### config.mk
export PLATFORM = ihp-sg13g2
export DESIGN_NAME = hack_rom_loader
export DESIGN_NICKNAME = d
export VERILOG_FILES = /design/src/rtl/hack_soc_pkg.sv /design/src/rtl/hack_byte_packer.sv /design/src/rtl/hack_rom_loader.sv
export SDC_FILE = /design/constraint.sdc
export NUM_CORES = 1
export LEC_CHECK = 0
export ABC_AREA = 1
export BUFFER_PORTS_ARGS = -buffer_cell sg13g2_buf_2
export CORE_MARGIN = 18
export CORE_UTILIZATION = 61
export DETAILED_ROUTE_END_ITERATION = 10
export GPL_TIMING_DRIVEN = 0
export HOLD_SLACK_MARGIN = 0.05
export PLACE_DENSITY = 0.86
export SYNTH_ARGS = -nofsm -noshare
export SYNTH_HDL_FRONTEND = slang
export SYNTH_SLANG_ARGS = --single-unit
### constraint.sdc
create_clock -name clk -period 3.6 [get_ports clk]
set_clock_uncertainty 0.05 [all_clocks]
set_input_delay 0.72 -clock clk [delete_from_list [all_inputs] [get_ports clk]]
set_output_delay 0.72 -clock clk [all_outputs]
set_load 0.02 [all_outputs]
### src/rtl/hack_soc_pkg.sv
// Shared Hack SoC types: word/address widths used by the CPU, ROM and boot loader,
// plus the boot loader state encoding.
package hack_soc_pkg;

    localparam int HACK_WORD_W = 16;
    localparam int HACK_ADDR_W = 15;

    typedef enum logic [2:0] {
        LEN_HI,
        LEN_LO,
        DATA_HI,
        DATA_LO,
        CSUM,
        DONE,
        ERROR
    } loader_state_e;

endpackage

### src/rtl/hack_byte_packer.sv
// Pairs a latched high byte with the incoming low byte and presents a registered
// one-cycle word write (strobe, address, data); address and data hold between writes.
module hack_byte_packer
    import hack_soc_pkg::*;
#(
    parameter int ADDR_W = HACK_ADDR_W
) (
    input  logic                   clk,
    input  logic                   reset,
    input  logic                   hi_en,
    input  logic                   lo_en,
    input  logic [7:0]             byte_in,
    input  logic [ADDR_W-1:0]      addr_in,
    output logic                   word_we,
    output logic [ADDR_W-1:0]      word_addr,
    output logic [HACK_WORD_W-1:0] word_data
);

    logic [7:0]             hi_q,   hi_d;
    logic                   we_q,   we_d;
    logic [ADDR_W-1:0]      addr_q, addr_d;
    logic [HACK_WORD_W-1:0] data_q, data_d;

    always_comb begin
        hi_d   = hi_en ? byte_in : hi_q;
        we_d   = lo_en;
        addr_d = lo_en ? addr_in : addr_q;
        data_d = lo_en ? {hi_q, byte_in} : data_q;
    end

    always_ff @(posedge clk) begin
        if (reset) begin
            hi_q   <= '0;
            we_q   <= 1'b0;
            addr_q <= '0;
            data_q <= '0;
        end else begin
            hi_q   <= hi_d;
            we_q   <= we_d;
            addr_q <= addr_d;
            data_q <= data_d;
        end
    end

    assign word_we   = we_q;
    assign word_addr = addr_q;
    assign word_data = data_q;

endmodule

### src/rtl/hack_rom_loader.sv
// Boot loader: length-prefixed big-endian byte stream -> instruction ROM writes,
// holding the Hack CPU in reset until the image is in. Optional trailing checksum
// byte is enabled by defining HACK_LOADER_CHECKSUM_EN.
//
// state   | meaning
// LEN_HI  | waiting for word count high byte
// LEN_LO  | waiting for word count low byte; range-check N
// DATA_HI | waiting for high byte of next word
// DATA_LO | waiting for low byte; triggers ROM write
// CSUM    | waiting for checksum byte (checksum build only)
// DONE    | image loaded, CPU released; reload restarts
// ERROR   | load aborted, CPU held; reload restarts
module hack_rom_loader
    import hack_soc_pkg::*;
#(
    parameter int ADDR_W    = HACK_ADDR_W,
    parameter int ROM_DEPTH = 32768
) (
    input  logic                   clk,
    input  logic                   reset,
    input  logic [7:0]             s_data,
    input  logic                   s_valid,
    output logic                   s_ready,
    input  logic                   reload,
    output logic                   rom_we,
    output logic [ADDR_W-1:0]      rom_addr,
    output logic [HACK_WORD_W-1:0] rom_wdata,
    output logic                   cpu_reset,
    output logic                   busy,
    output logic                   done,
    output logic                   err
);

`ifdef HACK_LOADER_CHECKSUM_EN
    localparam loader_state_e AFTER_LAST = CSUM;
`else
    localparam loader_state_e AFTER_LAST = DONE;
`endif
    localparam logic [ADDR_W:0] CNT_ONE = 1;

    loader_state_e   state_q, state_d;
    logic [ADDR_W:0] cnt_q,   cnt_d;
    logic [15:0]     len_q,   len_d;
    logic            accept, hi_en, lo_en, released;
    logic [15:0]     n_full;
`ifdef HACK_LOADER_CHECKSUM_EN
    logic [7:0]      sum_q, sum_d;
    logic [7:0]      csum_chk;
`endif

    always_ff @(posedge clk) begin
        if (reset) begin
            state_q <= LEN_HI;
            cnt_q   <= '0;
            len_q   <= '0;
`ifdef HACK_LOADER_CHECKSUM_EN
            sum_q   <= '0;
`endif
        end else begin
            state_q <= state_d;
            cnt_q   <= cnt_d;
            len_q   <= len_d;
`ifdef HACK_LOADER_CHECKSUM_EN
            sum_q   <= sum_d;
`endif
        end
    end

    always_comb begin
        state_d = state_q;
        cnt_d   = cnt_q;
        len_d   = len_q;
        hi_en   = 1'b0;
        lo_en   = 1'b0;
        accept  = s_valid && s_ready;
        n_full  = {len_q[15:8], s_data};
`ifdef HACK_LOADER_CHECKSUM_EN
        sum_d    = sum_q;
        csum_chk = s_data + sum_q;
`endif
        case (state_q)
            LEN_HI: begin
`ifdef HACK_LOADER_CHECKSUM_EN
                sum_d = '0;
`endif
                if (accept) begin
                    len_d[15:8] = s_data;
                    cnt_d       = '0;
                    state_d     = LEN_LO;
                end
            end
            LEN_LO: if (accept) begin
                len_d[7:0] = s_data;
                if (n_full == 16'h0000)
                    state_d = AFTER_LAST;
                else if ({16'h0000, n_full} > 32'(ROM_DEPTH))
                    state_d = ERROR;
                else
                    state_d = DATA_HI;
            end
            DATA_HI: if (accept) begin
                hi_en   = 1'b1;
                state_d = DATA_LO;
`ifdef HACK_LOADER_CHECKSUM_EN
                sum_d   = sum_q + s_data;
`endif
            end
            DATA_LO: if (accept) begin
                lo_en   = 1'b1;
                cnt_d   = cnt_q + CNT_ONE;
                state_d = (32'(cnt_q) + 32'd1 == 32'(len_q)) ? AFTER_LAST : DATA_HI;
`ifdef HACK_LOADER_CHECKSUM_EN
                sum_d   = sum_q + s_data;
`endif
            end
`ifdef HACK_LOADER_CHECKSUM_EN
            CSUM: if (accept) begin
                state_d = (csum_chk == 8'h00) ? DONE : ERROR;
            end
`endif
            DONE, ERROR: if (reload) begin
                state_d = LEN_HI;
                cnt_d   = '0;
            end
            default: state_d = LEN_HI;
        endcase
    end

    // The final write is still in flight on the first DONE cycle; keep the CPU held until it lands.
    always_comb begin
        released  = (state_q == DONE) && !rom_we;
        s_ready   = (state_q != DONE) && (state_q != ERROR);
        cpu_reset = !released;
        done      = released;
        err       = (state_q == ERROR);
        busy      = !released && (state_q != ERROR);
    end

    hack_byte_packer #(.ADDR_W(ADDR_W)) u_packer (
        .clk       (clk),
        .reset     (reset),
        .hi_en     (hi_en),
        .lo_en     (lo_en),
        .byte_in   (s_data),
        .addr_in   (cnt_q[ADDR_W-1:0]),
        .word_we   (rom_we),
        .word_addr (rom_addr),
        .word_data (rom_wdata)
    );

endmodule

==> reports/qor.txt, run 1 <==
Setup Fix Bufs, Post-CTS -> 0
DRC errors left -> 0
Post-synth top cells -> 75 x dfrbpq_1, 71 x inv_1, 63 x a21oi_1
Metal2 GRT Util -> 24.70%
max-fanout violation count -> 1
unrepaired setup endpoints after global routing -> no
clock sink total -> 75
CTS HTree Levels -> 4
vias per inst -> 5.452
# port buffers -> 48
Fin. Hold Viols -> 0
PwrDens -> 225.9 nW/um^2
Compound-Gate Fraction of Synth Area -> 18.55%
failing checks -> max-fanout violations
pre-CTS setup slack -> 1341 ps
mux contribution to synthesized area -> 0%
CTS tree -> built
I/O Pins -> 49
Mapped Area -> 6746 sq um
CP peak stage delay -> 320 ps
largest area contributor in the netlist -> dfrbpq_1
1st-pass router iterations -> 4
CTS Buf Count -> 17
Final GP Congestion -> 0.5016
Metal4 usage -> 0.6363%
CTS resizes -> 0
CP arrival -> 2540 ps
worst path cell trace -> nand3_1 > nor3_2 > nand4_1 > nor3_2 > nand4_1 > inv_2 > nand3_1 > nand2_2 > xnor2_1 > nor2_2 > nand3_1 > nand3_1 > nand2_1 > a21oi_2
top-count cell post-synth -> dfrbpq_1
vias in the first global route -> 3422
Placed Area -> 7864 sq um
die footprint -> 19930 sq um
Area contributors post-synth -> dfrbpq_1 54%, a21oi_1 8.5%, o21ai_1 8.2%
final setup fails -> 0
Worst-Margin Slew -> 321.6 ps
Max-Cap Viols -> 0
CP delay by family, top -> simple AND/OR/NAND/NOR gates
grt total ovfl -> 0
root buf cell -> buf_4
Tcrit/Tclk final -> 66.00%
WL per Instance -> 21.54 um
DP HPWL -> 10440 um
Metal3 GRT Util -> 14.38%
post-synthesis simple-gate area fraction -> 15.95%
worst min-delay path category -> reg2reg
starting DRC count in detailed routing -> 170
tap cell count -> 0
clock-pin slew on the worst setup and hold paths -> 30 ps
Worst IR Drop VDD -> 2485 uV
min Tclk post-route -> 2376 ps
post-route ant nets -> 0
gr usage total -> 9.596%
Syn Inst Count -> 447
antenna fix cells -> 0
WS Path Type -> reg2reg
first-pass GRT wire length -> 21270 um
clock buffer depth -> 2
worst setup margin -> 1224 ps
design area -> 8283 sq um
CORE AREA -> 10680 sq um
slowest CP cell -> nand4_1
Pleak -> 193.5 nW
die height -> 141.2 um
main combinational cell family by area after synthesis -> compound AO/OA/AOI/OAI gates
routed wire length -> 13160 um
Slew HR -> 87.17%
Layout area overhead -> 22.78%
share of the synthesized area in the top cell type -> 54.47%
fmax -> 0.4209 GHz
worst path buffer plus inverter count -> 1
Starting Density -> 63.17%
TNS Setup -> 0 ps
flops & latches, synth -> 75
hold buffer count at cts -> 0
sequential area share after synthesis -> 54.47%
Worst setup EP type -> flip-flop
xor/xnor cell area share of the yosys netlist -> 2.367%
largest net degree at the start of global routing -> 17
Critical Path Fanout Max -> 6
nets -> 620
WP data required -> 3760 ps
Critical Path Start Type -> flip-flop
DIE WIDTH -> 141.2 um
final slew viol count -> 0
Clock Latency Late Sink -> 330 ps
synth unique cells -> 25
# rows -> 27
mean post-synth cell area -> 15.09 sq um
most frequent CP cell -> nand3_1
fraction of layout cells with a size suffix above 1 -> 12.44%
vias after detailed routing -> 3331
Ys Warns -> 1
status -> finished with violations
grt peak-use layer -> Metal2
initial antenna violation count -> 0
Hold WS -> 247.1 ps
ys flop type -> dfrbpq_1
==> cell families (layout without fill, tap and decap cells) <==
family                 after synthesis  in the layout
flip-flops                          75             75
other                                1             75
XOR/XNOR                            11             11
AO/OA/AOI/OAI                      135            135
buffers and inverters               95            185
AND/OR/NAND/NOR                    130            130
==> path summary, 6_finish.rpt <==
path              depth (start not counted)                      to  slack (ps)             start
hold reg to reg                           2  u_packer.word_data[11]         250  u_packer.hi_q[3]
setup reg to reg                         14              state_q[0]        1220          cnt_q[1]
setup / recovery                         14              state_q[0]        1220          cnt_q[1]
hold / removal                            2  u_packer.word_data[11]         250  u_packer.hi_q[3]
==> state kept, by name (all words and copies together) (netlist names) <==
| name | count |
|---|---|
| cnt_q | 16 |
| len_q | 16 |
| state_q | 3 |
| u_packer.hi_q | 8 |
| u_packer.word_addr | 15 |
| u_packer.word_data | 16 |
| u_packer.word_we | 1 |
==> worst register-to-register path: stages, from the launching register on <==
cell and delay [ps]:
dfrbpq_1 240, nand3_1 240, nor3_2 160, nand4_1 320, nor3_2 170, nand4_1 280
inv_2 80, nand3_1 180, nand2_2 90, xnor2_1 80, nor2_2 70, nand3_1 110
nand3_1 60, nand2_1 60, a21oi_2 60
==> power breakdown <==
group          internal (mW)  switching [mW]
clock network          0.339           0.225
registers               1.17          0.0135
logic                 0.0392          0.0834
==> layout make-up <==
| type | count | area, sq um |
|---|---|---|
| flip-flops and latches | 75 | 3674 |
| multi-input cells | 276 | 2488 |
| fillers | 476 | 2397 |
| repair buffers | 68 | 580.6 |
| tie cells | 75 | 544.3 |
| inverters | 72 | 393.7 |
| clock buffers | 17 | 391.9 |
| plain buffers | 23 | 183.3 |
| clock inverters | 5 | 27.22 |
==> per-layer routing <==
metal   wire [um]  vias up
Metal2       6934     1460
Metal4        580        0
Metal5          0        -
Metal3       5643       90
Metal1          -     1781
==> layout by cell type (no fill, tap or decap), drive strengths merged <==
master,n
nor4,3
buf,108
nand2b,1
nand3,20
nand4,5
nand2,60
xor2,1
nor3,8
tiehi,75
nor2,27
inv,77
a21oi,65
dfrbpq,75
o21ai,61
nand3b,1
nor2b,2
xnor2,10
a22oi,9
and2,3
==> per-stage QoR <==
step | util (%) | instances | power (mW)
floorplan | - | 521 | 1.272
global placement | 72.27 | 569 | 1.306
detailed placement | 73.63 | 589 | 1.315
CTS | 77.56 | 611 | 1.877
global route | 77.56 | 611 | 1.931
finish | 77.56 | 611 | 1.871
(Power assumes the default switching activity.)
==> run 2: changes to the inputs <==
ABC_AREA = 0   (was 1)
CORE_UTILIZATION = 53   (was 61)
PLACE_DENSITY = 0.78   (was 0.86)
clock period = 2 ns   (was 3.6 ns; I/O delays follow)
==> run 2 against run 1 <==
Sequential share of layout area down 4.6 points. Via count rose by 16%. Highest routed layer unchanged. The run still ends with max-fanout violations unresolved. Critical endpoint unchanged. First-iteration DRC count up 96%. Routed wire length grew 17%.
==> reports/qor.txt, run 2 <==
max-fanout violation count -> 1 (unchanged)
share of the synthesized area in the top cell type -> 48.04% (was 54.47%)
# rows -> 31 (was 27)
clock buffer depth -> 2 (unchanged)
Max-Cap Viols -> 0 (unchanged)
most common cell after layout, fill and taps aside -> nand2_1 (was inv_1)
WL per Instance -> 22.79 um (was 21.54 um)
Worst IR Drop VDD -> 9629 uV (was 2485 uV)
tap cell count -> 0 (unchanged)
Ys Warns -> 1 (unchanged)
Mapped Area -> 7648 sq um (was 6746 sq um)
DIE WIDTH -> 156.1 um (was 141.2 um)
final core occ -> 66.02% (was 77.56%)
CTS HTree Levels -> 4 (unchanged)
failing checks -> max-fanout violations (unchanged)
WS Path Type -> reg2reg (unchanged)
CP arrival -> 2040 ps (was 2540 ps)
Worst-Margin Slew -> 292.2 ps (was 321.6 ps)
CTS tree -> built (unchanged)
post-route ant nets -> 0 (unchanged)
sequential area share after synthesis -> 48.04% (was 54.47%)
grt total ovfl -> 0 (unchanged)
Area contributors post-synth -> dfrbpq_1 48%, nand2_1 12%, a21oi_1 9.5% (was dfrbpq_1 54%, a21oi_1 8.5%, o21ai_1 8.2%)
Metal2 GRT Util -> 23.57% (was 24.70%)
nets -> 687 (was 620)
Post-synth top cells -> 127 x nand2_1, 80 x a21oi_1, 75 x dfrbpq_1 (was 75 x dfrbpq_1, 71 x inv_1, 63 x a21oi_1)
starting DRC count in detailed routing -> 333 (was 170)
vias after detailed routing -> 3873 (was 3331)
slowest CP cell -> dfrbpq_1 (was nand4_1)
PwrDens -> 352.7 nW/um^2 (was 225.9 nW/um^2)
top-count cell post-synth -> nand2_1 (was dfrbpq_1)
final slew viol count -> 0 (unchanged)
Detail Route Metal4 WL -> 930 um (was 580 um)
Setup Fix Bufs, Post-CTS -> 0 (unchanged)
Slew HR -> 88.34% (was 87.17%)
clock sink total -> 75 (unchanged)
Metal2 WL -> 8177 um (was 6934 um)
root buf cell -> buf_4 (unchanged)
Syn Inst Count -> 508 (was 447)
Critical Path Start Type -> flip-flop (unchanged)
initial antenna violation count -> 0 (unchanged)
CTS Buf Count -> 17 (unchanged)
routed wire length -> 15450 um (was 13160 um)
final setup fails -> 0 (unchanged)
Metal4 usage -> 0.4710% (was 0.6363%)
Tcrit/Tclk final -> 94.27% (was 66.00%)
die height -> 156.1 um (was 141.2 um)
CP delay by family, top -> simple AND/OR/NAND/NOR gates (unchanged)
TNS Setup -> 0 ps (unchanged)
WP data required -> 2150 ps (was 3760 ps)
Worst setup EP type -> flip-flop (unchanged)
1st-pass router iterations -> 5 (was 4)
synth unique cells -> 34 (was 25)
Metal3 GRT Util -> 13.04% (was 14.38%)
fraction of layout cells with a size suffix above 1 -> 13.27% (was 12.44%)
min Tclk post-route -> 1885 ps (was 2376 ps)
mean post-synth cell area -> 15.05 sq um (was 15.09 sq um)
largest net degree at the start of global routing -> 17 (unchanged)
unrepaired setup endpoints after global routing -> no (unchanged)
Pleak -> 337.3 nW (was 193.5 nW)
CORE AREA -> 14010 sq um (was 10680 sq um)
clock-pin slew on the worst setup and hold paths -> 30 ps (about the same)
first-pass GRT wire length -> 24800 um (was 21270 um)
flops & latches, synth -> 75 (unchanged)
WL Metal3 -> 6346 um (was 5643 um)
Critical Path Fanout Max -> 8 (was 6)
antenna fix cells -> 0 (unchanged)
vias in the first global route -> 3886 (was 3422)
Fin. Hold Viols -> 0 (unchanged)
Clock Latency Late Sink -> 330 ps (about the same)
placed cells -> 656 (was 589)
ys flop type -> dfrbpq_1 (unchanged)
I/O Pins -> 49 (unchanged)
largest area contributor in the netlist -> dfrbpq_1 (unchanged)
DRC errors left -> 0 (unchanged)
worst path cell trace -> buf_16 > nand4_1 > buf_4 > buf_1 > or3_2 > buf_4 > nor2_1 > mux2_1 > and3_1 > nand4_1 > a21oi_1 (was nand3_1 > nor3_2 > nand4_1 > nor3_2 > nand4_1 > inv_2 > nand3_1 > nand2_2 > xnor2_1 > nor2_2 > nand3_1 > nand3_1 > nand2_1 > a21oi_2)
worst min-delay path category -> in2reg (was reg2reg)
status -> finished with violations (unchanged)
Layout area overhead -> 20.90% (was 22.78%)
CP peak stage delay -> 210 ps (was 320 ps)
# port buffers -> 48 (unchanged)
vias per inst -> 5.712 (was 5.452)
fin cells -> 678 (was 611)
gr usage total -> 8.952% (was 9.596%)
Final GP Congestion -> 0.4867 (was 0.5016)
die footprint -> 24380 sq um (was 19930 sq um)
Design Power -> 3.261 mW (was 1.871 mW)
design area -> 9246 sq um (was 8283 sq um)
commonest non-fill, non-tap cells in the layout -> 127 x nand2_1, 80 x a21oi_1, 75 x dfrbpq_1, 75 x tiehi, 53 x buf_2 (was 76 x inv_1, 75 x dfrbpq_1, 75 x tiehi, 63 x a21oi_1, 61 x o21ai_1)
DP HPWL -> 12010 um (was 10440 um)
Starting Density -> 54.61% (was 63.17%)
worst path buffer plus inverter count -> 4 (was 1)
Placed Area -> 8809 sq um (was 7864 sq um)
grt peak-use layer -> Metal2 (unchanged)
fmax -> 0.5304 GHz (was 0.4209 GHz)
run 2: cell count changes in the layout (fill, tap and decap cells not counted), sizes merged, moves of 10 or more:
cell,previous run,this run
a21oi,65,80
buf,108,134
inv,77,20
nand2,60,127
nand3,20,7
nor2,27,37
o21ai,61,26
run 2: cell type report:
| class | instances | area (sq um) |
|---|---|---|
| Multi-Input combinational cell | 374 | 3382 |
| Fill cell | 753 | 4759 |
| Clock buffer | 17 | 391.9 |
| Clock inverter | 5 | 27.22 |
| Inverter | 15 | 81.65 |
| Sequential cell | 75 | 3674 |
| Tie cell | 75 | 544.3 |
| Timing Repair Buffer | 74 | 627.8 |
| Buffer | 43 | 517.1 |
run 2: metal layers:
layer   vias to the layer above  part of all wire, %
Metal5                        -                    0
Metal1                     2011                    -
Metal2                     1726                   53
Metal3                      136                   41
Metal4                        0                  6.0
run 2: report_power, final:
part / internal, mW / switching [mW]
Sequential: 2.06 / 0.0139
Combinational: 0.0560 / 0.112
Clock: 0.610 / 0.411
Total: 2.72 / 0.537
run 2: through the flow:
stage,setup slack (ps),hold WS [ps]
after global placement,259.5,234.8
after CTS,66.55,201.9
after floorplan,491.3,223.3
final,114.7,217.0
after global routing,10.01,204.0
after detailed placement,83.21,240.9
run 2: worst paths after layout:
check / slack (ps) / to / from / cells after the start
worst max register to register: 110 / state_q[0] / cnt_q[5] / 11
worst min-delay path: 220 / cnt_q[1] / reset / 3
worst max-delay path: 110 / state_q[0] / cnt_q[5] / 11
worst min register to register: 250 / u_packer.word_addr[5] / u_packer.word_addr[5] / 2
run 2: kinds of logic (layout without fill, tap and decap cells):
family / Yosys count / after routing / synth area share, %
buffers and inverters: 58 / 154 / 7.829
xor gates and xnor gates: 15 / 15 / 2.847
muxes: 3 / 3 / 0.7118
AOI/OAI and AO/OA: 115 / 115 / 14.02
and+or+nand+nor: 241 / 241 / 26.45
other: 1 / 75 / 0.09490
DFF: 75 / 75 / 48.04
run 2: worst reg2reg max path: cells and delay by family, from the launching register on:
kind | cells | stage delay, ps
AND/OR/NAND/NOR | 5 | 780
buffers and inverters | 4 | 440
flip-flops | 1 | 210
AO/OA/AOI/OAI | 1 | 120
multiplexers | 1 | 150
run 2: repair_timing:
action                     in CTS  in global routing
setup endpoints to repair       0                 10
gates resized for setup         0                  4
hold buffers                    0                  0
